Note: the PDK is modified. The flow below ran on IHP SG13G2 with a modified .lib file, in which the cells' delays, pin capacitances and power were randomly rescaled. The results are therefore not those of the original IHP SG13G2. The other PDK files (.lef, .gds, wire RC) are unchanged.

**config.mk**
```make
export PLATFORM = ihp-sg13g2
export DESIGN_NAME = adc_sample_reader
export DESIGN_NICKNAME = d
export VERILOG_FILES = /design/src/rtl/adc_pkg.sv /design/src/rtl/sclk_tick_gen.sv /design/src/rtl/adc_sample_reader.sv
export SDC_FILE = /design/constraint.sdc
export NUM_CORES = 1
export LEC_CHECK = 0
export BUFFER_PORTS_ARGS = -buffer_cell sg13g2_buf_2
export CORE_MARGIN = 24
export CORE_UTILIZATION = 55
export DETAILED_ROUTE_END_ITERATION = 7
export LIB_FILES = /design/modified/sg13g2_stdcell_typ_1p20V_25C.lib
export PLACE_DENSITY = 0.75
export SLEW_MARGIN = 20
export SYNTH_ARGS = -nofsm -noshare
export SYNTH_HDL_FRONTEND = slang
export SYNTH_SLANG_ARGS = --single-unit
```
**constraint.sdc**
```tcl
create_clock -name clk -period 1.15 [get_ports clk]
set_input_delay 0.115 -clock clk [delete_from_list [all_inputs] [get_ports clk]]
set_output_delay 0.115 -clock clk [all_outputs]
set_load 0.005 [all_outputs]
```
**src/rtl/adc_pkg.sv**
```systemverilog
// Shared definitions for the ADC sample path: FSM encoding and sign-magnitude constants.
package adc_pkg;

    localparam int unsigned ADC_DATA_W   = 16;
    localparam int unsigned ADC_SIGN_BIT = ADC_DATA_W - 1;

    // Magnitude field mask and the negative-zero pattern at the default sample width.
    localparam logic [ADC_DATA_W-1:0] ADC_MAG_MASK = {1'b0, {(ADC_DATA_W-1){1'b1}}};
    localparam logic [ADC_DATA_W-1:0] ADC_NEG_ZERO = {1'b1, {(ADC_DATA_W-1){1'b0}}};

    typedef enum logic [2:0] {
        ST_IDLE  = 3'd0,
        ST_SETUP = 3'd1,
        ST_SHIFT = 3'd2,
        ST_HOLD  = 3'd3,
        ST_WAIT  = 3'd4
    } adc_state_e;

    // Folds negative zero onto positive zero; every other word passes unchanged.
    function automatic logic [ADC_DATA_W-1:0] adc_normalize(input logic [ADC_DATA_W-1:0] i_word);
        return (i_word == ADC_NEG_ZERO) ? {ADC_DATA_W{1'b0}} : i_word;
    endfunction

endpackage

```
**src/rtl/sclk_tick_gen.sv**
```systemverilog
// Half-period tick generator for the ADC serial clock.
module sclk_tick_gen #(
    parameter int unsigned CLK_DIV = 4
) (
    input  logic clk,
    input  logic rst_n,
    input  logic i_clr,
    output logic o_tick_c
);

    localparam int unsigned CNT_W = (CLK_DIV > 2) ? $clog2(CLK_DIV) : 1;
    localparam logic [CNT_W-1:0] CNT_LAST = CNT_W'(CLK_DIV - 1);

    logic [CNT_W-1:0] r_cnt;

    assign o_tick_c = (r_cnt == CNT_LAST);

    // Free-running divider, held at zero while the controller is idle or waiting.
    always_ff @(posedge clk or negedge rst_n) begin
        if (!rst_n) begin
            r_cnt <= '0;
        end else if (i_clr || o_tick_c) begin
            r_cnt <= '0;
        end else begin
            r_cnt <= r_cnt + CNT_W'(1);
        end
    end

endmodule

```
**src/rtl/adc_sample_reader.sv**
```systemverilog
// Periodic SPI-style ADC frame reader with normalized valid/ready sample output.
module adc_sample_reader
    import adc_pkg::*;
#(
    parameter int unsigned CLK_DIV       = 4,
    parameter int unsigned SAMPLE_PERIOD = 1000,
    parameter int unsigned DATA_W        = 16
) (
    input  logic              clk,
    input  logic              rst_n,
    input  logic              enable,
    output logic              adc_cs_n,
    output logic              adc_sclk,
    input  logic              adc_miso,
    output logic [DATA_W-1:0] adc_data,
    output logic              adc_valid,
    input  logic              adc_ready,
    output logic              overrun
);

    localparam int unsigned BIT_W = (DATA_W > 2) ? $clog2(DATA_W) : 1;
    localparam int unsigned PER_W = (SAMPLE_PERIOD > 2) ? $clog2(SAMPLE_PERIOD) : 1;
    localparam logic [BIT_W-1:0]  BIT_LAST = BIT_W'(DATA_W - 1);
    localparam logic [PER_W-1:0]  PER_LAST = PER_W'(SAMPLE_PERIOD - 1);
    localparam logic [DATA_W-1:0] NEG_ZERO = {1'b1, {(DATA_W-1){1'b0}}};

    adc_state_e        r_state;
    logic              r_cs_n;
    logic              r_sclk;
    logic              r_deliver;
    logic [DATA_W-1:0] r_shift;
    logic [BIT_W-1:0]  r_bit_cnt;
    logic [PER_W-1:0]  r_timer;
    logic [DATA_W-1:0] r_data;
    logic              r_valid;
    logic              r_overrun;

    logic w_tick;
    logic w_tick_clr;
    logic w_timer_done;
    logic w_start;
    logic w_xfer;

    assign w_tick_clr   = (r_state == ST_IDLE) || (r_state == ST_WAIT);
    assign w_timer_done = (r_timer == PER_LAST);
    assign w_start      = enable && ((r_state == ST_IDLE) ||
                                     ((r_state == ST_WAIT) && w_timer_done));
    assign w_xfer       = r_valid && adc_ready;

    sclk_tick_gen #(
        .CLK_DIV (CLK_DIV)
    ) u_tick (
        .clk      (clk),
        .rst_n    (rst_n),
        .i_clr    (w_tick_clr),
        .o_tick_c (w_tick)
    );

    // Period timer: restarts on every SETUP entry and saturates at the last count.
    always_ff @(posedge clk or negedge rst_n) begin
        if (!rst_n) begin
            r_timer <= '0;
        end else if (w_start) begin
            r_timer <= '0;
        end else if (!w_timer_done) begin
            r_timer <= r_timer + PER_W'(1);
        end
    end

    // Frame sequencer: chip select, serial clock, shift register and bit counter.
    always_ff @(posedge clk or negedge rst_n) begin
        if (!rst_n) begin
            r_state   <= ST_IDLE;
            r_cs_n    <= 1'b1;
            r_sclk    <= 1'b0;
            r_deliver <= 1'b0;
            r_shift   <= '0;
            r_bit_cnt <= '0;
        end else begin
            r_deliver <= 1'b0;
            case (r_state)
                ST_IDLE: begin
                    if (enable) begin
                        r_state   <= ST_SETUP;
                        r_cs_n    <= 1'b0;
                        r_sclk    <= 1'b0;
                        r_bit_cnt <= '0;
                    end
                end
                ST_SETUP: begin
                    if (!enable) begin
                        r_state   <= ST_IDLE;
                        r_cs_n    <= 1'b1;
                        r_sclk    <= 1'b0;
                        r_bit_cnt <= '0;
                    end else if (w_tick) begin
                        r_state <= ST_SHIFT;
                    end
                end
                ST_SHIFT: begin
                    if (!enable) begin
                        r_state   <= ST_IDLE;
                        r_cs_n    <= 1'b1;
                        r_sclk    <= 1'b0;
                        r_bit_cnt <= '0;
                    end else if (w_tick) begin
                        r_sclk <= ~r_sclk;
                        if (!r_sclk) begin
                            // Rising serial edge: sample the data line, MSB first.
                            r_shift <= {r_shift[DATA_W-2:0], adc_miso};
                        end else if (r_bit_cnt == BIT_LAST) begin
                            r_state <= ST_HOLD;
                        end else begin
                            r_bit_cnt <= r_bit_cnt + BIT_W'(1);
                        end
                    end
                end
                ST_HOLD: begin
                    if (!enable) begin
                        r_state   <= ST_IDLE;
                        r_cs_n    <= 1'b1;
                        r_sclk    <= 1'b0;
                        r_bit_cnt <= '0;
                    end else if (w_tick) begin
                        r_state   <= ST_WAIT;
                        r_cs_n    <= 1'b1;
                        r_deliver <= 1'b1;
                    end
                end
                ST_WAIT: begin
                    if (!enable) begin
                        r_state <= ST_IDLE;
                    end else if (w_timer_done) begin
                        r_state   <= ST_SETUP;
                        r_cs_n    <= 1'b0;
                        r_bit_cnt <= '0;
                    end
                end
                default: begin
                    r_state <= ST_IDLE;
                    r_cs_n  <= 1'b1;
                    r_sclk  <= 1'b0;
                end
            endcase
        end
    end

    // Output word and handshake: delivery wins over transfer, overwrite flags overrun.
    always_ff @(posedge clk or negedge rst_n) begin
        if (!rst_n) begin
            r_data    <= '0;
            r_valid   <= 1'b0;
            r_overrun <= 1'b0;
        end else begin
            r_overrun <= 1'b0;
            if (r_deliver) begin
                r_data    <= (r_shift == NEG_ZERO) ? {DATA_W{1'b0}} : r_shift;
                r_valid   <= 1'b1;
                r_overrun <= r_valid && !adc_ready;
            end else if (w_xfer) begin
                r_valid <= 1'b0;
            end
        end
    end

    assign adc_cs_n  = r_cs_n;
    assign adc_sclk  = r_sclk;
    assign adc_data  = r_data;
    assign adc_valid = r_valid;
    assign overrun   = r_overrun;

endmodule

```
**ihp-sg13g2_excerpts/config.mk**
```make
# Some lines of ihp-sg13g2/config.mk
# The design's config.mk overrides what is set with ?=.
export DONT_USE_CELLS += \
sg13g2_lgcp_1 \
sg13g2_sighold \
sg13g2_slgcp_1 \
sg13g2_dfrbp_2
export IO_PLACER_V ?= Metal2
export IO_PLACER_H ?= Metal3
export MIN_ROUTING_LAYER    ?= Metal2
export MAX_ROUTING_LAYER    ?= Metal5
```
**ihp-sg13g2_excerpts/tech.lef**
```lef
# Some lines of ihp-sg13g2/lef/sg13g2_tech.lef
LAYER Metal2
  TYPE ROUTING ;
  DIRECTION VERTICAL ;
  PITCH 0.48 ;
  WIDTH 0.20 ;
END Metal2
LAYER Metal3
  TYPE ROUTING ;
  DIRECTION HORIZONTAL ;
  PITCH 0.42 ;
  WIDTH 0.20 ;
END Metal3
LAYER Metal4
  TYPE ROUTING ;
  DIRECTION VERTICAL ;
  PITCH 0.48 ;
  WIDTH 0.20 ;
END Metal4
LAYER Metal5
  TYPE ROUTING ;
  DIRECTION HORIZONTAL ;
  PITCH 0.42 ;
  WIDTH 0.20 ;
END Metal5
# Some lines of ihp-sg13g2/lef/sg13g2_stdcell.lef
SITE CoreSite
  CLASS CORE ;
  SIZE 0.48 BY 3.78 ;
END CoreSite
```
**ihp-sg13g2_excerpts/setRC.tcl**
```tcl
# Some lines of ihp-sg13g2/setRC.tcl
# Resistance in kohm and capacitance in pF, per um of wire. Final timing uses extracted values instead.
set_layer_rc -layer Metal2 -resistance 2.53519E-03 -capacitance 1.69121E-04
set_layer_rc -layer Metal3 -resistance 1.54329E-03 -capacitance 1.82832E-04
set_layer_rc -layer Metal4 -resistance 6.31424E-04 -capacitance 1.66454E-04
set_layer_rc -layer Metal5 -resistance 6.84051E-04 -capacitance 8.57431E-05
set_wire_rc -signal -resistance 2.07259E-03 -capacitance 1.73072E-04
set_wire_rc -clock -resistance 2.48603E-03 -capacitance 1.44812E-04
```
**ihp-sg13g2_excerpts/modified/cells.lib**
```liberty
/* modified .lib (not the original values) */
/* Excerpt of the modified library that the flow read. It holds, for a selection of cell families,
   the type with the most instances after synthesis (run 1). Some cells of the worst setup path
   after synthesis (run 1) are included. Delay tables are given for some arcs of that path, cut to
   the rows and columns near its slews and loads. Of an arc's conditions, only those that set its
   delay on the path are kept. Further tables are examples, with their first few index points only.
   Everything else is left out. */
/* /design/modified/sg13g2_stdcell_typ_1p20V_25C.lib (modified) */
library (sg13g2_stdcell_typ_1p20V_25C) {
  delay_model : table_lookup;
  capacitive_load_unit (1,pf);
  leakage_power_unit : "1pW";
  time_unit : "1ns";
  voltage_unit : "1V";
  nom_voltage : 1.2;
  power_lut_template (POWER_7x7ds1) {
    variable_1 : input_transition_time;
    variable_2 : total_output_net_capacitance;
  }
  lu_table_template (TIMING_DELAY_7x7ds1) {
    variable_1 : input_net_transition;
    variable_2 : total_output_net_capacitance;
  }
  power_lut_template (passive_POWER_7x1ds1) {
    variable_1 : input_transition_time;
  }
  cell (sg13g2_a21oi_1) {
    area : 9.072;
    cell_leakage_power : 304.509;
    pin (Y) {
      direction : "output";
      function : "!((A1*A2)+B1)";
      max_capacitance : 0.3;
      timing () {
        related_pin : "A1";
        timing_sense : negative_unate;
        timing_type : combinational;
        cell_rise (TIMING_DELAY_7x7ds1) {
          index_1 ("0.0186, 0.0966");
          index_2 ("0.001, 0.0234");
          values ( \
            "0.0333062, 0.126879", \
            "0.0515799, 0.149925" \
          );
        }
      }
    }
    pin (A1) {
      direction : "input";
      capacitance : 0.00235086;
      rise_capacitance : 0.00232902;
      fall_capacitance : 0.0023727;
    }
    pin (A2) {
      direction : "input";
      capacitance : 0.0023786;
      rise_capacitance : 0.00241474;
      fall_capacitance : 0.00234246;
    }
    pin (B1) {
      direction : "input";
      capacitance : 0.00224507;
      rise_capacitance : 0.00230006;
      fall_capacitance : 0.00219008;
    }
  }
  cell (sg13g2_and4_1) {
    area : 14.5152;
    cell_leakage_power : 299.261;
    pin (X) {
      direction : "output";
      function : "(A*B*C*D)";
      max_capacitance : 0.3;
      timing () {
        related_pin : "A";
        timing_sense : positive_unate;
        timing_type : combinational;
        cell_rise (TIMING_DELAY_7x7ds1) {
          index_1 ("0.0186, 0.0966, 0.174");
          index_2 ("0.001, 0.0234");
          values ( \
            "0.0682698, 0.11799", \
            "0.086316, 0.136448", \
            "0.101055, 0.151737" \
          );
        }
      }
    }
    pin (A) {
      direction : "input";
      capacitance : 0.00196691;
      rise_capacitance : 0.00195581;
      fall_capacitance : 0.00197801;
    }
    pin (B) {
      direction : "input";
      capacitance : 0.00207151;
      rise_capacitance : 0.00210012;
      fall_capacitance : 0.00204289;
    }
    pin (C) {
      direction : "input";
      capacitance : 0.00206769;
      rise_capacitance : 0.00210403;
      fall_capacitance : 0.00203135;
    }
    pin (D) {
      direction : "input";
      capacitance : 0.00207429;
      rise_capacitance : 0.00211847;
      fall_capacitance : 0.00203011;
    }
  }
  cell (sg13g2_buf_16) {
    area : 45.36;
    pin (X) {
      direction : "output";
      function : "A";
      max_capacitance : 4.8;
      timing () {
        related_pin : "A";
        timing_sense : positive_unate;
        timing_type : combinational;
        cell_rise (TIMING_DELAY_7x7ds1) {
          index_1 ("0.0186, 0.0966, 0.174");
          index_2 ("0.001, 0.3744, 0.624");
          values ( \
            "0.0509323, 0.118247, 0.158343", \
            "0.0851851, 0.153586, 0.193597", \
            "0.107404, 0.177639, 0.217473" \
          );
        }
      }
    }
    pin (A) {
      direction : "input";
      capacitance : 0.0138104;
      rise_capacitance : 0.014042;
      fall_capacitance : 0.0135788;
    }
  }
  cell (sg13g2_buf_8) {
    area : 23.5872;
    cell_leakage_power : 1731.73;
    pin (X) {
      direction : "output";
      function : "A";
      max_capacitance : 2.4;
      timing () {
        related_pin : "A";
        timing_sense : positive_unate;
        timing_type : combinational;
        cell_rise (TIMING_DELAY_7x7ds1) {
          index_1 ("0.0186, 0.0966, 0.174");
          index_2 ("0.001, 0.1872");
          values ( \
            "0.0508421, 0.117127", \
            "0.0852474, 0.152602", \
            "0.107631, 0.176773" \
          );
        }
      }
    }
    pin (A) {
      direction : "input";
      capacitance : 0.00693828;
      rise_capacitance : 0.00705417;
      fall_capacitance : 0.0068224;
    }
  }
  cell (sg13g2_dfrbpq_1) {
    area : 48.9888;
    cell_leakage_power : 694.302;
    pin (Q) {
      direction : "output";
      function : "IQ";
      max_capacitance : 0.3;
      timing () {
        related_pin : "CLK";
        timing_sense : non_unate;
        timing_type : rising_edge;
        cell_rise (TIMING_DELAY_7x7ds1) {
          index_1 ("0.0186, 0.0966, 0.174");
          index_2 ("0.001, 0.0234");
          values ( \
            "0.0890978, 0.126287", \
            "0.110513, 0.14803", \
            "0.125145, 0.162593" \
          );
        }
      }
    }
    pin (CLK) {
      direction : "input";
      capacitance : 0.00268659;
      rise_capacitance : 0.00288027;
      fall_capacitance : 0.00246063;
      internal_power () {
        rise_power (passive_POWER_7x1ds1) {
          index_1 ("0.0186, 0.0966, 0.174");
          values ( \
            "0.0102735, 0.00991427, 0.00993882" \
          );
        }
      }
    }
    pin (D) {
      direction : "input";
      capacitance : 0.00137703;
      rise_capacitance : 0.00136724;
      fall_capacitance : 0.00138683;
    }
    pin (RESET_B) {
      direction : "input";
      capacitance : 0.00493406;
      rise_capacitance : 0.00494369;
      fall_capacitance : 0.00492603;
    }
    ff (IQ,IQN) {
      clear : "RESET_B'";
      clocked_on : "CLK";
      next_state : "D";
    }
  }
  cell (sg13g2_inv_1) {
    area : 5.4432;
    cell_leakage_power : 120.966;
    pin (Y) {
      direction : "output";
      function : "!(A)";
      max_capacitance : 0.3;
      timing () {
        related_pin : "A";
        timing_sense : negative_unate;
        timing_type : combinational;
        cell_rise (TIMING_DELAY_7x7ds1) {
          index_1 ("0.0186, 0.0966");
          index_2 ("0.001, 0.0234, 0.039");
          values ( \
            "0.0111049, 0.0458443, 0.069194", \
            "0.02151, 0.0687847, 0.0930647" \
          );
        }
      }
    }
    pin (A) {
      direction : "input";
      capacitance : 0.00312552;
      rise_capacitance : 0.00318193;
      fall_capacitance : 0.00306912;
    }
  }
  cell (sg13g2_mux2_1) {
    area : 18.144;
    cell_leakage_power : 492.678;
    pin (X) {
      direction : "output";
      function : "(!S*A0)+(S*A1)";
      max_capacitance : 0.3;
      timing () {
        related_pin : "S";
        timing_sense : negative_unate;
        timing_type : combinational;
        when : "(A0 * !A1)";
        cell_fall (TIMING_DELAY_7x7ds1) {
          index_1 ("0.0186, 0.0966");
          index_2 ("0.001, 0.0234, 0.039");
          values ( \
            "0.134449, 0.198543, 0.233587", \
            "0.166832, 0.230857, 0.266019" \
          );
        }
      }
      internal_power () {
        related_pin : "S";
        rise_power (POWER_7x7ds1) {
          index_1 ("0.0186, 0.0966, 0.174");
          index_2 ("0.001, 0.0234, 0.039");
          values ( \
            "0.0122536, 0.0127674, 0.0128046", \
            "0.0121303, 0.0126181, 0.0126969", \
            "0.0120882, 0.0124804, 0.0125635" \
          );
        }
      }
    }
    pin (A0) {
      direction : "input";
      capacitance : 0.00314202;
      rise_capacitance : 0.00319;
      fall_capacitance : 0.00309403;
    }
    pin (A1) {
      direction : "input";
      capacitance : 0.00325961;
      rise_capacitance : 0.0033074;
      fall_capacitance : 0.00321182;
    }
    pin (S) {
      direction : "input";
      capacitance : 0.00570685;
      rise_capacitance : 0.00575915;
      fall_capacitance : 0.00565455;
    }
  }
  cell (sg13g2_nand2_1) {
    area : 7.2576;
    cell_leakage_power : 164.116;
    pin (Y) {
      direction : "output";
      function : "!(A*B)";
      max_capacitance : 0.3;
    }
    pin (A) {
      direction : "input";
      capacitance : 0.00282821;
      rise_capacitance : 0.00286909;
      fall_capacitance : 0.00278734;
    }
    pin (B) {
      direction : "input";
      capacitance : 0.00291856;
      rise_capacitance : 0.00303411;
      fall_capacitance : 0.002803;
    }
  }
  cell (sg13g2_nand2b_2) {
    area : 14.5152;
    pin (Y) {
      direction : "output";
      function : "!(!A_N*B)";
      max_capacitance : 0.6;
      timing () {
        related_pin : "B";
        timing_sense : negative_unate;
        timing_type : combinational;
        cell_fall (TIMING_DELAY_7x7ds1) {
          index_1 ("0.0186, 0.0966");
          index_2 ("0.001, 0.0468");
          values ( \
            "0.0164979, 0.0774576", \
            "0.029129, 0.102226" \
          );
        }
      }
    }
    pin (A_N) {
      direction : "input";
      capacitance : 0.00215569;
      rise_capacitance : 0.00218745;
      fall_capacitance : 0.00212393;
    }
    pin (B) {
      direction : "input";
      capacitance : 0.00550335;
      rise_capacitance : 0.00559421;
      fall_capacitance : 0.00541248;
    }
  }
  cell (sg13g2_nor2_1) {
    area : 7.2576;
    cell_leakage_power : 209.796;
    pin (Y) {
      direction : "output";
      function : "!(A+B)";
      max_capacitance : 0.3;
      internal_power () {
        related_pin : "B";
        rise_power (POWER_7x7ds1) {
          index_1 ("0.0186, 0.0966, 0.174");
          index_2 ("0.001, 0.0234");
          values ( \
            "0.00347819, 0.00412875", \
            "0.0033483, 0.00373434", \
            "0.00358824, 0.0036999" \
          );
        }
      }
    }
    pin (A) {
      direction : "input";
      capacitance : 0.00316231;
      rise_capacitance : 0.00313267;
      fall_capacitance : 0.00319195;
    }
    pin (B) {
      direction : "input";
      capacitance : 0.00303582;
      rise_capacitance : 0.00311248;
      fall_capacitance : 0.00295915;
    }
  }
  cell (sg13g2_nor2b_1) {
    area : 9.072;
    pin (Y) {
      direction : "output";
      function : "!(A+!B_N)";
      max_capacitance : 0.3;
      timing () {
        related_pin : "B_N";
        timing_sense : positive_unate;
        timing_type : combinational;
        cell_rise (TIMING_DELAY_7x7ds1) {
          index_1 ("0.0186, 0.0966");
          index_2 ("0.001, 0.0234");
          values ( \
            "0.0517612, 0.146303", \
            "0.0759089, 0.170629" \
          );
        }
      }
    }
    pin (A) {
      direction : "input";
      capacitance : 0.00304042;
      rise_capacitance : 0.00311728;
      fall_capacitance : 0.00296356;
    }
    pin (B_N) {
      direction : "input";
      capacitance : 0.00235657;
      rise_capacitance : 0.00238798;
      fall_capacitance : 0.00232517;
    }
  }
  cell (sg13g2_o21ai_1) {
    area : 9.072;
    cell_leakage_power : 296.338;
    pin (Y) {
      direction : "output";
      function : "!((A1+A2)*B1)";
      max_capacitance : 0.3;
      timing () {
        related_pin : "A1";
        timing_sense : negative_unate;
        timing_type : combinational;
        cell_rise (TIMING_DELAY_7x7ds1) {
          index_1 ("0.0186, 0.0966, 0.174");
          index_2 ("0.001, 0.0234");
          values ( \
            "0.051468, 0.172193", \
            "0.0734182, 0.197145", \
            "0.0876907, 0.218499" \
          );
        }
      }
    }
    pin (A1) {
      direction : "input";
      capacitance : 0.0030344;
      rise_capacitance : 0.00311776;
      fall_capacitance : 0.00295103;
    }
    pin (A2) {
      direction : "input";
      capacitance : 0.00300654;
      rise_capacitance : 0.00317479;
      fall_capacitance : 0.00283829;
    }
    pin (B1) {
      direction : "input";
      capacitance : 0.00288867;
      rise_capacitance : 0.00296966;
      fall_capacitance : 0.00280768;
    }
  }
  cell (sg13g2_or2_1) {
    area : 9.072;
    cell_leakage_power : 288.386;
    pin (X) {
      direction : "output";
      function : "(A+B)";
      max_capacitance : 0.3;
      timing () {
        related_pin : "A";
        timing_sense : positive_unate;
        timing_type : combinational;
        cell_rise (TIMING_DELAY_7x7ds1) {
          index_1 ("0.0186, 0.0966");
          index_2 ("0.001, 0.0234");
          values ( \
            "0.042275, 0.0917557", \
            "0.0701478, 0.120021" \
          );
        }
      }
    }
    pin (A) {
      direction : "input";
      capacitance : 0.00283906;
      rise_capacitance : 0.00282819;
      fall_capacitance : 0.00284992;
    }
    pin (B) {
      direction : "input";
      capacitance : 0.00264169;
      rise_capacitance : 0.0027013;
      fall_capacitance : 0.00258206;
    }
  }
  cell (sg13g2_xnor2_1) {
    area : 14.5152;
    cell_leakage_power : 313.575;
    pin (Y) {
      direction : "output";
      function : "!(A^B)";
      max_capacitance : 0.3;
      timing () {
        related_pin : "A";
        timing_sense : non_unate;
        timing_type : combinational;
        cell_rise (TIMING_DELAY_7x7ds1) {
          index_1 ("0.0186, 0.0966, 0.174");
          index_2 ("0.001, 0.0234");
          values ( \
            "0.0527642, 0.180823", \
            "0.0794797, 0.212026", \
            "0.0960758, 0.238976" \
          );
        }
      }
    }
    pin (A) {
      direction : "input";
      capacitance : 0.00635262;
      rise_capacitance : 0.00639013;
      fall_capacitance : 0.00631512;
    }
    pin (B) {
      direction : "input";
      capacitance : 0.00574979;
      rise_capacitance : 0.00577386;
      fall_capacitance : 0.00572572;
    }
  }
}
```
Results with the modified .lib:
Word level (Yosys, flattened, before mapping):

Cells that the tools add are included.

* bits in registers: 56
* latch bits: 0
* RAM bits: 0
* bits in read-only memories: 0
* word-level logic and storage cells: 97
* memories: 0

* add/sub/neg operators: 3
* $mul: 0
* divide/modulo/power cells: 0
* magnitude comparators: 0
* equal/unequal tests: 21
* shift-type cells: 0
* multiplexer cells: 42
* bitwise operators: 2
* reductions and logical operators: 18

Operators with widths (count)
* $mux W3: 11
* $mux W4: 8
* $mux W10: 2
* $eq A16 B16 Y1 const B: 1
* $mux W16: 1
* $pmux W4 S4: 1
* $mux W1: 15
* $pmux W3 S5: 1
* $ne A3 B3 Y1 const B: 4
* $add A10 B1 Y10 const B: 1
* $eq A10 B10 Y1 const B: 1
* $ne A2 B2 Y1 const B: 5
* $ne A3 B2 Y1 const B: 3
* $pmux W1 S4: 2
* $reduce_and A4 Y1: 2
* $reduce_and A8 Y1: 1
* $reduce_and A7 Y1: 1
* $eq A3 B2 Y1 const B: 2
* $reduce_and A5 Y1: 1
* $add A4 B1 Y4 const B: 1
* $eq A4 B4 Y1 const B: 1
* $logic_and A1 B1 Y1: 4
* $reduce_bool A4 Y1: 1
* $reduce_or A2 Y1: 2
* other kinds (11): 14

Longest topological paths before layout:

Gate-level depths: netlist (run 1).

* depth after elaboration: 6
* gate-level depth with buffers: 7
* mapped depth without buffers: 5

By module:

Synthesis (run 1) repeated with hierarchy kept, for this count alone.

* cells, all modules: 220
* area, all modules: 4593.8 um^2

By module, submodules not included
* adc_sample_reader: instances 1, cells an instance 214, area an instance 4457.8 um^2, seq. area each 2645.4 um^2
* sclk_tick_gen: instances 1, cells an instance 6, area an instance 136.1 um^2, seq. area each 98.0 um^2

Worst setup path before layout (run 1):

Ideal clock, no wire load.

* path type: register to register
* start: register r_state[1]
* end: register r_shift[10]
* arrival: 0.628 ns
* path slack: 0.453 ns
* cell stages (with the launch flop): 8
* path buffers: 3
* clock period less this slack: 0.697 ns
* cells stage by stage: dfrbpq_1 buf_8 nor2b_1 nand2b_2 nor3_2 buf_8 buf_16 mux2_1

* longest elaborated chain between the ends: 2

RTL lines
* from (decl): line adc_sample_reader.sv:27 `adc_state_e r_state;`
* from (signal assigned): line adc_sample_reader.sv:73 `r_state <= ST_IDLE;`
* from (signal assigned): line adc_sample_reader.sv:84 `r_state <= ST_SETUP;`
* from (signal assigned): line adc_sample_reader.sv:92 `r_state <= ST_IDLE;`
* $eq A3 B2 Y1: line adc_sample_reader.sv:81 `case (r_state)`
* $reduce_and A4 Y1 (no line)
* to (signal assigned): line adc_sample_reader.sv:110 `r_shift <= {r_shift[DATA_W-2:0], adc_miso};`
* to (decl): line adc_sample_reader.sv:31 `logic [DATA_W-1:0] r_shift;`

No other way between the ends.
A chain may end at the register's enable or synchronous reset.

Worst setup path after layout (run 1):

* start: register r_state[2]
* end: register r_shift[1]

Same word-level chain as after synthesis.

The excerpt's cells in the synthesized netlist (run 1):

Cells by type
* dfrbpq_1: count 56, area 2743.4 um^2
* mux2_1: count 31, area 562.5 um^2
* nor2_1: count 15, area 108.9 um^2
* nand2_1: count 10, area 72.6 um^2
* a21oi_1: count 9, area 81.6 um^2
* o21ai_1: count 9, area 81.6 um^2
* xnor2_1: count 6, area 87.1 um^2
* nor2b_1: count 6, area 54.4 um^2
* inv_1: count 6, area 32.7 um^2
* buf_8: count 4, area 94.3 um^2
* and4_1: count 3, area 43.5 um^2
* nand2b_2: count 2, area 29.0 um^2
* or2_1: count 2, area 18.1 um^2
* buf_16: count 1, area 45.4 um^2
* types not in the excerpt (16): count 43, area 458.9 um^2
* all cells: count 203, area 4514.1 um^2

Cell delays on the worst setup path before layout (run 1):

Ideal clock, no wire load.

* path type: register to register
* clock arrival at the launching flip-flop: 0.0000 ns

Arcs
* dfrbpq_1: arc CLK->Q, edge in and out rise->rise, input transition 0.0000 ns, fanout 1, load 0.0070 pF, cell delay 0.0940 ns, arrival at the output 0.0940 ns
* buf_8: arc A->X, edge in and out rise->rise, input transition 0.0230 ns, fanout 9, load 0.0281 pF, cell delay 0.0624 ns, arrival at the output 0.1565 ns
* nor2b_1: arc B_N->Y, edge in and out rise->rise, input transition 0.0251 ns, fanout 2, load 0.0080 pF, cell delay 0.0833 ns, arrival at the output 0.2397 ns
* nand2b_2: arc B->Y, edge in and out rise->fall, input transition 0.0604 ns, fanout 3, load 0.0112 pF, cell delay 0.0383 ns, arrival at the output 0.2780 ns
* nor3_2: arc C->Y, edge in and out fall->rise, input transition 0.0316 ns, fanout 1, load 0.0070 pF, cell delay 0.0559 ns, arrival at the output 0.3339 ns
* buf_8: arc A->X, edge in and out rise->rise, input transition 0.0602 ns, fanout 7, load 0.0486 pF, cell delay 0.0863 ns, arrival at the output 0.4202 ns
* buf_16: arc A->X, edge in and out rise->rise, input transition 0.0355 ns, fanout 10, load 0.0576 pF, cell delay 0.0686 ns, arrival at the output 0.4888 ns
* mux2_1: arc S->X, edge in and out rise->fall, input transition 0.0263 ns, fanout 1, load 0.0014 pF, cell delay 0.1388 ns, arrival at the output 0.6276 ns

* arrival: 0.6276 ns
* required time: 1.0808 ns
* path slack: 0.4533 ns

Results with the modified .lib:
==> flow_metrics.py, run 1 <==
metrics = {
    "logic_synthesis": {
        "ys_warn_count": 1,
        "ys_ff_latch": 56,
        "synthFlopType": "dfrbpq_1",
        "yosys.cell_types.count": 30,
        "synth_area_mm2": 0.00451,
        "ys_seq_area_share_pct": 60.8,
        "syn_area_per_cell_um2": 22.2,
        "synth_nets": 208,
        "synthCells": 203,
    },
    "timing": {
        "max_freq_mhz": 1180,
        "period_share_pct": 73.5,
        "clock_skew_ns": 0.00369,
        "worst_pin_slew_ns": 0.219,
        "final.min_clock_period_ns": 0.845,
        "hold_viol_final": 0,
        "setup_tns_ns": 0,
        "setup-violations-final": 0,
        "rsz0062_at_grt": "false",
        "worst_slew_margin_rel_pct": 91.2,
        "fanout_violations": 0,
        "layout_setup_ws_ns": 0.305,
        "slew_violations": 0,
    },
    "worst_setup_path": {
        "reg2regPathDepth": 5,
        "r2r_start": "r_state[2]$_DFFE_PN0P_",
        "required_ns": 1.28,
        "crit_path_end": "r_shift[1]$_DFFE_PN0P_",
        "cp-startpoint": "r_state[2]$_DFFE_PN0P_",
        "cp_max_fo": 8,
        "critPathKind": "flip-flop to flip-flop",
        "crit_path_start_kind": "flip-flop",
        "reg2reg_to": "r_shift[1]$_DFFE_PN0P_",
        "end_kind": "flip-flop",
        "r2r_setup_slack_ns": 0.30,
        "cp.arrival_ns": 0.98,
    },
    "power": {
        "ir_drop_uv": 6960,
        "clkPwrFrac_pct": 17.4,
        "p_per_area_mw_per_mm2": 778,
        "leakage_nw": 355,
        "comb_power_share_pct": 10.9,
        "total_power_mw": 3.75,
        "p_sw_mw": 0.632,
        "p_int_mw": 3.11,
        "switching_share_pct": 16.9,
        "seq_power_share_pct": 71.7,
    },
    "routing": {
        "drc": 0,
        "wirelength_um": 5990,
        "ant_nets": 0,
        "wl_per_cell_um": 24.6,
        "vias": 1519,
        "viasPerCell": 6.23,
        "drt_iter0_drc": 97,
        "first_pass_iters": 4,
    },
    "floorplan": {
        "rows": 23,
        "ioPinCount": 25,
        "die_w_um": 139,
        "die_height_um": 139,
        "start_util_pct": 57.5,
        "tap_cells": 0,
        "die_area_mm2": 0.0192,
        "core_mm2": 0.00785,
    },
    "layout": {
        "post-route-cell-area_mm2": 0.00481,
        "drive_gt1_share_pct": 15.6,
        "fin_cells": 244,
        "ff_latch_area_mm2": 0.00274,
        "fin_nets": 251,
        "multi_input_area_mm2": 0.00156,
        "fillers": 377,
        "area_growth_pct": 6.63,
        "num_antenna_cells": 0,
    },
    "run_status": {
        "outcome": "finished, final reports clean",
    },
    "global_route": {
        "grt_max_degree": 9,
        "track_usage_pct": 4.58,
        "grt_overflow": 0,
        "grt_first_pass_wirelength_um": 9960,
        "antenna_found_initial": 0,
        "grt_pass1_vias": 1625,
    },
    "clock_tree": {
        "hold_buffers": 0,
        "cts.sinks": 56,
        "clock_latency_ns": 0.20,
        "cts_resized": 0,
        "root_buffer": "buf_4",
        "clk_pin_slew_ns": 0.04,
        "cts_buffers": 9,
        "cts_tree": "done",
        "postCtsSetupBuffers": 0,
        "h-tree-depth": 3,
        "clockBufferDepth": 2,
    },
    "placement": {
        "post-dp-hpwl_um": 4630,
        "portBuffers": 24,
        "dp.cells": 235,
        "post_dp_cell_area_mm2": 0.00468,
        "dp_slack_ns": 0.261,
        "routabilityCongestion": 0.492,
    },
    "flow_run": {
        "cap_violations": 0,
    },
    "worst_hold_path": {
        "hold_class": "primary input to flip-flop",
    },
}
==> logic make-up after synthesis <==
| group | after synthesis | synth area share [%] |
|---|---|---|
| and+or+nand+nor | 68 | 14.0 |
| DFF | 56 | 60.8 |
| muxes | 31 | 12.5 |
| AOI/OAI and AO/OA | 24 | 5.26 |
| buffers and inverters | 15 | 4.58 |
| xor gates and xnor gates | 9 | 2.89 |
==> routing by layer <==
layer   GRT usage (%)  vias up  routed length [um]
Metal4              0        0                  73
Metal5              0        -                   0
Metal1              -      834                   -
Metal3           6.99       16                2580
Metal2           11.9      669                3340
==> stage by stage <==
stage	util [%]	hold slack [ns]
3_3_place_gp	59.7	0.158
3_5_place_dp	59.7	0.161
5_1_grt	61.4	0.0298
4_1_cts	61.4	0.0449
6_report	61.4	0.0520
2_1_floorplan	-	0.149
==> worst max-delay path, stage by stage, from the launching register on <==
cell and delay [ns]:
dfrbpq_1 0.13, nand2b_2 0.09, nand2b_2 0.08, nor3_2 0.07, buf_1 0.20, mux2_1 0.20
==> final cells by class <==
class                           instances  share of cell area [%]
Sequential cell                        56                    57.0
Multi-Input combinational cell        132                    32.5
Timing Repair Buffer                   41                    7.12
Clock buffer                            9                    2.71
Inverter                                6                   0.678
==> cell usage in the layout (no fill, tap or decap), types with 4 or more instances in the layout <==
master and count:
nand3_1 6, buf_1 16, nand2b_1 4, nor2b_1 6, inv_1 6, dfrbpq_1 56, buf_2 25, nand2_1 10
o21ai_1 9, mux2_1 31, a21oi_1 9, nor2_1 15, buf_4 9, nand4_1 4, nor3_1 6, xnor2_1 6
==> Yosys cell counts (4+ instances only) <==
cell type  instances  area, um2
dfrbpq_1          56       2740
mux2_1            31        562
nor2_1            15        109
nand2_1           10       72.6
a21oi_1            9       81.6
o21ai_1            9       81.6
inv_1              6       32.7
nand3_1            6       54.4
nor2b_1            6       54.4
nor3_1             6       54.4
xnor2_1            6       87.1
buf_8              4       94.3
nand2b_1           4       36.3
nand4_1            4       43.5
==> flip-flops by register name (all words and copies together) (netlist names) <==
signal,cells
r_bit_cnt,4
r_timer,10
overrun,1
u_tick.r_cnt,2
r_deliver,1
adc_sclk,1
adc_data,16
r_shift,16
adc_cs_n,1
adc_valid,1
r_state,3
==> power groups by stage <==
stage / combinational [mW] / sequential (mW) / clock, mW
detailed placement: 0.408 / 2.72 / 0
finish: 0.408 / 2.69 / 0.652
floorplan: 0.347 / 2.69 / 0
global placement: 0.395 / 2.71 / 0
CTS: 0.411 / 2.69 / 0.672
global route: 0.457 / 2.69 / 0.741
==> worst min-delay path by stage <==
stage | startpoint | to | slack (ns) | cells past startpoint
finish | adc_ready | overrun$_DFF_PN0_ | 0.05 | 3
global route | adc_ready | overrun$_DFF_PN0_ | 0.03 | 3
CTS | adc_ready | overrun$_DFF_PN0_ | 0.04 | 3
detailed placement | r_bit_cnt[0]$_DFFE_PN0P_ | r_bit_cnt[0]$_DFFE_PN0P_ | 0.16 | 2
global placement | r_bit_cnt[1]$_DFFE_PN0P_ | r_bit_cnt[1]$_DFFE_PN0P_ | 0.16 | 2
floorplan | r_bit_cnt[0]$_DFFE_PN0P_ | r_bit_cnt[0]$_DFFE_PN0P_ | 0.15 | 2
No activity file was read; power rests on OpenSTA's default activity.
==> inputs of run 2 (changes only) <==
- ABC_AREA: unset -> 1
- PLACE_DENSITY: 0.75 -> 0.74
- clock period: 1.15 -> 0.9 ns (I/O delays scaled with it)
Results with the modified .lib:
==> flow_metrics.py, run 2 <==
metrics = {
    "global_route": {
        "track_usage_pct": 4.90,
        "grt_max_degree": 9,
        "grt_first_pass_wirelength_um": 11000,
        "grt_overflow": 0,
        "antenna_found_initial": 0,
        "grt_pass1_vias": 1971,
    },
    "logic_synthesis": {
        "ys_seq_area_share_pct": 58.3,
        "yosys.cell_types.count": 22,
        "synth_area_mm2": 0.00471,
        "synth.largest_area_cell": "dfrbpq_1",
        "synth_area_leaders": "dfrbpq_1 58%, nand2_1 9.9%, inv_1 5.1%, nand3_1 4.2%, a21oi_1 3.9%",
        "syn_area_per_cell_um2": 16.0,
        "synth_nets": 299,
        "netlist_top_cells_count": "64 x nand2_1, 56 x dfrbpq_1, 44 x inv_1",
        "yosysTopAreaCellShare_pct": 58.3,
        "synthCells": 294,
        "synthFlopType": "dfrbpq_1",
        "ys_warn_count": 1,
        "yosysMostFrequentCell": "nand2_1",
        "ys_ff_latch": 56,
    },
    "routing": {
        "drc": 0,
        "viasPerCell": 5.74,
        "wirelength_um": 6590,
        "wl_metal3_um": 2850,
        "vias": 1950,
        "top_layer_used": "Metal4",
        "metal4WireLength_um": 244,
        "drt_iter0_drc": 127,
        "ant_nets": 0,
        "wl_metal2_um": 3500,
        "first_pass_iters": 4,
        "wl_per_cell_um": 19.4,
    },
    "worst_setup_path": {
        "cp.arrival_ns": 0.81,
        "cp_top_family": "simple AND/OR/NAND/NOR gates",
        "cp_max_fo": 7,
        "cp_common_cell": "nand2_1",
        "critPathBufInv": 1,
        "end_kind": "flip-flop",
        "required_ns": 1.04,
        "critPathKind": "flip-flop to flip-flop",
        "crit_path_start_kind": "flip-flop",
        "crit_chain": "nand3_1 -> nor2_2 -> nand2_1 -> nand2_1 -> nand2_1 -> buf_1 -> and3_1",
        "cpMaxStageDelayCell": "dfrbpq_1",
        "crit_path_max_incr_delay_ns": 0.12,
    },
    "timing": {
        "final.min_clock_period_ns": 0.677,
        "period_share_pct": 75.2,
        "fin_hold_ws_ns": 0.0196,
        "clock_skew_ns": 0.00330,
        "slew_violations": 0,
        "max_freq_mhz": 1480,
        "worst_pin_slew_ns": 0.184,
        "rsz0062_at_grt": "false",
        "fanout_violations": 0,
        "setup-violations-final": 0,
        "hold_viol_final": 0,
        "worst_slew_margin_rel_pct": 92.7,
        "setup_tns_ns": 0,
    },
    "layout": {
        "ff_latch_area_mm2": 0.00274,
        "num_antenna_cells": 0,
        "final_common_cell": "nand2_1",
        "fin_cells": 340,
        "utilization_pct": 63.5,
        "final_cell_mix": "64 x nand2_1, 56 x dfrbpq_1, 44 x inv_1, 26 x buf_2, 22 x nand3_1",
        "multi_input_area_mm2": 0.00155,
        "fin_nets": 347,
        "fillers": 440,
        "drive_gt1_share_pct": 13.5,
        "area_growth_pct": 8.17,
    },
    "flow_run": {
        "cap_violations": 0,
    },
    "floorplan": {
        "tap_cells": 0,
        "start_util_pct": 58.7,
        "die_area_mm2": 0.0197,
        "die_w_um": 141,
        "rows": 23,
        "ioPinCount": 25,
        "die_height_um": 141,
        "core_mm2": 0.00801,
    },
    "clock_tree": {
        "postCtsSetupBuffers": 0,
        "cts_resized": 0,
        "root_buffer": "buf_4",
        "hold_buffers": 1,
        "cts.sinks": 56,
        "clockBufferDepth": 2,
        "clock_latency_ns": 0.20,
        "clk_pin_slew_ns": 0.04,
        "cts_tree": "done",
        "h-tree-depth": 3,
        "cts_buffers": 9,
    },
    "power": {
        "p_int_mw": 4.76,
        "p_sw_mw": 1.20,
        "switching_share_pct": 20.2,
        "leakage_nw": 331,
        "comb_power_share_pct": 19.6,
        "clkPwrFrac_pct": 13.9,
        "total_power_mw": 5.96,
        "ir_drop_uv": 7090,
        "seq_power_share_pct": 66.5,
        "p_per_area_mw_per_mm2": 1170,
    },
    "run_status": {
        "outcome": "finished, final reports clean",
    },
    "placement": {
        "dp.cells": 330,
        "portBuffers": 24,
        "post-dp-hpwl_um": 5100,
        "routabilityCongestion": 0.482,
    },
    "worst_hold_path": {
        "hold_class": "primary input to flip-flop",
    },
}
==> run 2: cell types whose count changed in the layout (fill, tap and decap cells not counted), moves of 4 or more <==
cell | before | now
nand2_1 | 10 | 64
o21ai_1 | 9 | 20
nand3_1 | 6 | 22
a21oi_1 | 9 | 20
nor2_2 | 0 | 5
nor2_1 | 15 | 19
mux2_1 | 31 | 0
nor2b_1 | 6 | 1
inv_1 | 6 | 44
nand2b_1 | 4 | 8
buf_1 | 16 | 20
==> run 2: metrics by stage <==
step	area [um2]	setup slack, ns
floorplan	4710	0.355
global placement	4940	0.236
detailed placement	4940	0.203
CTS	5090	0.222
global route	5090	0.141
finish	5090	0.223
==> run 2: kinds of logic (layout without fill, tap and decap cells) <==
group / Yosys count / count (layout) / synth area share, %
compound gates: 41 / 41 / 7.98
xor+xnor: 4 / 4 / 1.23
buf+inv: 57 / 103 / 8.75
flops: 56 / 56 / 58.3
simple gates: 136 / 136 / 23.7
==> run 2: cell type report <==
class / instances / area share, %
clock buffer: 9 / 2.57
sequential: 56 / 53.9
multi-input combinational: 181 / 30.5
timing repair buffer: 47 / 7.80
inverter: 47 / 5.27
==> run 2: final timing paths <==
path | depth (start not counted) | to | slack, ns | startpoint
worst max-delay path | 7 | r_timer[4]$_DFFE_PN0P_ | 0.22 | r_timer[1]$_DFFE_PN0P_
worst min-delay path | 3 | r_shift[0]$_DFFE_PN0P_ | 0.02 | adc_miso
worst max register to register | 7 | r_timer[4]$_DFFE_PN0P_ | 0.22 | r_timer[1]$_DFFE_PN0P_
worst min register to register | 1 | u_tick.r_cnt[0]$_DFF_PN0_ | 0.16 | u_tick.r_cnt[0]$_DFF_PN0_
max in group asynchronous | 3 | r_shift[1]$_DFFE_PN0P_ | 0.51 | rst_n
min in group asynchronous | 1 | r_bit_cnt[1]$_DFFE_PN0P_ | 0.08 | rst_n
==> run 2: power groups by stage <==
stage                     registers, mW  clock network, mW  logic, mW
after floorplan                    3.98                  0      0.772
after global placement             4.00                  0       1.18
after detailed placement           4.01                  0       1.18
after CTS                          3.97              0.864       1.20
after global routing               4.00              0.948       1.34
final                              3.96              0.829       1.16
==> run 2: worst register-to-register path, stage by stage, from the launching register on <==
cell      delay [ns]
dfrbpq_1        0.12
nand3_1         0.11
nor2_2          0.06
nand2_1         0.05
nand2_1         0.02
nand2_1         0.09
buf_1           0.12
and3_1          0.05
==> run 2: metal layers <==
| metal | vias to the layer above | track usage, % |
|---|---|---|
| Metal1 | 1073 | - |
| Metal2 | 852 | 12.3 |
| Metal3 | 25 | 7.54 |
| Metal4 | 0 | 0.376 |
| Metal5 | - | 0 |
==> inputs of run 3 (changes only) <==
- clock period: 0.9 -> 0.8 ns (I/O delays scaled with it)
Results with the modified .lib:
==> flow_metrics.py, run 3 (synthesized netlist as in run 2, its figures left out) <==
metrics = {
    "run_status": {
        "outcome": "finished, final reports clean",
    },
    "timing": {
        "setup_tns_ns": 0,
        "period_share_pct": 86.2,
        "setup-violations-final": 0,
        "fanout_violations": 0,
        "worst_pin_slew_ns": 0.179,
        "rsz0062_at_grt": "false",
        "slew_violations": 0,
        "final.min_clock_period_ns": 0.690,
        "clock_skew_ns": 0.00389,
        "hold_viol_final": 0,
        "worst_slew_margin_rel_pct": 92.9,
        "max_freq_mhz": 1450,
        "fin_hold_ws_ns": 0.0145,
    },
    "placement": {
        "dp.cells": 329,
        "routabilityCongestion": 0.480,
        "post_dp_cell_area_mm2": 0.00494,
        "portBuffers": 24,
        "post-dp-hpwl_um": 5430,
    },
    "layout": {
        "fin_nets": 346,
        "fin_cells": 339,
        "final_common_cell": "nand2_1",
        "post-route-cell-area_mm2": 0.00509,
        "drive_gt1_share_pct": 13.9,
        "num_antenna_cells": 0,
        "area_growth_pct": 8.06,
        "final_cell_mix": "64 x nand2_1, 56 x dfrbpq_1, 44 x inv_1, 27 x buf_2, 22 x nand3_1",
    },
    "floorplan": {
        "core_mm2": 0.00801,
        "ioPinCount": 25,
        "rows": 23,
        "tap_cells": 0,
        "die_w_um": 141,
        "die_height_um": 141,
        "die_area_mm2": 0.0197,
        "start_util_pct": 58.7,
    },
    "clock_tree": {
        "clock_latency_ns": 0.20,
        "root_buffer": "buf_4",
        "h-tree-depth": 3,
        "clk_pin_slew_ns": 0.04,
        "cts_tree": "done",
        "clockBufferDepth": 2,
        "cts.sinks": 56,
        "postCtsSetupBuffers": 0,
        "cts_buffers": 9,
    },
    "power": {
        "p_per_area_mw_per_mm2": 1320,
        "p_sw_mw": 1.38,
        "leakage_nw": 340,
        "clkPwrFrac_pct": 14.1,
        "comb_power_share_pct": 19.7,
        "p_int_mw": 5.35,
        "ir_drop_uv": 14000,
        "seq_power_share_pct": 66.2,
        "switching_share_pct": 20.5,
    },
    "worst_setup_path": {
        "r2r_setup_slack_ns": 0.11,
        "crit_path_max_incr_delay_ns": 0.15,
        "crit_path_start_kind": "flip-flop",
        "cp_max_fo": 8,
        "cp_common_cell": "inv_4",
        "cpMaxStageDelayCell": "buf_1",
        "required_ns": 0.92,
        "critPathKind": "flip-flop to flip-flop",
        "cp_top_family": "buffers and inverters",
        "cp.arrival_ns": 0.81,
        "crit_chain": "inv_4 -> nor2_2 -> nand2_2 -> inv_4 -> nand3_1 -> buf_1 -> o21ai_1",
        "end_kind": "flip-flop",
        "critPathBufInv": 3,
    },
    "flow_run": {
        "cap_violations": 0,
    },
    "routing": {
        "wirelength_um": 6980,
        "vias": 1970,
        "ant_nets": 0,
        "first_pass_iters": 4,
        "wl_per_cell_um": 20.6,
        "viasPerCell": 5.81,
        "drt_iter0_drc": 85,
        "drc": 0,
    },
    "global_route": {
        "grt_max_degree": 9,
        "grt_pass1_vias": 1974,
        "grt_overflow": 0,
        "track_usage_pct": 5.14,
        "antenna_found_initial": 0,
        "grt_first_pass_wirelength_um": 11600,
    },
    "worst_hold_path": {
        "hold_class": "primary input to flip-flop",
    },
}
[run 3: changes by cell type in the layout (fill, tap and decap cells not counted), sizes merged]
cell | previous run | this run
buf | 55 | 54
[run 3: timing repair]
item                      CTS  global route
hold buffers                1             0
resized for setup           0             0
hold endpoints to repair    2             0
[run 3: worst paths after layout]
path                                           start                        end  cells after the start
max                           r_state[1]$_DFFE_PN0P_    r_shift[12]$_DFFE_PN0P_                      7
min                                         adc_miso     r_shift[0]$_DFFE_PN0P_                      3
max reg2reg                   r_state[1]$_DFFE_PN0P_    r_shift[12]$_DFFE_PN0P_                      7
min reg2reg                u_tick.r_cnt[0]$_DFF_PN0_  u_tick.r_cnt[0]$_DFF_PN0_                      1
max in group asynchronous                      rst_n   adc_data[13]$_DFFE_PN0P_                      3
min in group asynchronous                      rst_n     r_timer[7]$_DFFE_PN0P_                      2
[run 3: layer usage]
layer / up-vias / part of all wire, % / global-route usage [%] / wire length (um)
Metal1: 1061 / - / - / -
Metal2: 880 / 54 / 12.8 / 3760
Metal3: 29 / 43 / 8.03 / 3000
Metal4: 0 / 3.1 / 0.352 / 215
Metal5: - / 0 / 0 / 0
[run 3: metrics by stage]
step           power [mW]  setup WS, ns  utilization [%]
6_report             6.73         0.110             63.5
3_3_place_gp         5.82         0.120             61.6
2_1_floorplan        5.35         0.255                -
5_1_grt              7.08        0.0406             63.5
3_5_place_dp         5.85        0.0861             61.6
4_1_cts              6.79         0.110             63.5
[run 3: layout make-up]
type	instances	area [um2]
clock buffer	9	131
fill	422	2930
inverter	47	269
multi-input combinational	181	1550
sequential	56	2740
timing repair buffer	46	392
[run 3: power groups by stage]
stage	Clock [mW]	Sequential (mW)	Combinational (mW)
global placement	0	4.49	1.33
floorplan	0	4.48	0.869
global route	1.06	4.51	1.51
detailed placement	0	4.51	1.35
CTS	0.980	4.46	1.35
finish	0.947	4.46	1.32
[run 3: worst register-to-register path: cells and delay by family (launching register included)]
family / cells / stage delay, ns
DFF: 1 / 0.14
AOI/OAI and AO/OA: 1 / 0.09
buffers and inverters: 3 / 0.20
and+or+nand+nor: 3 / 0.20
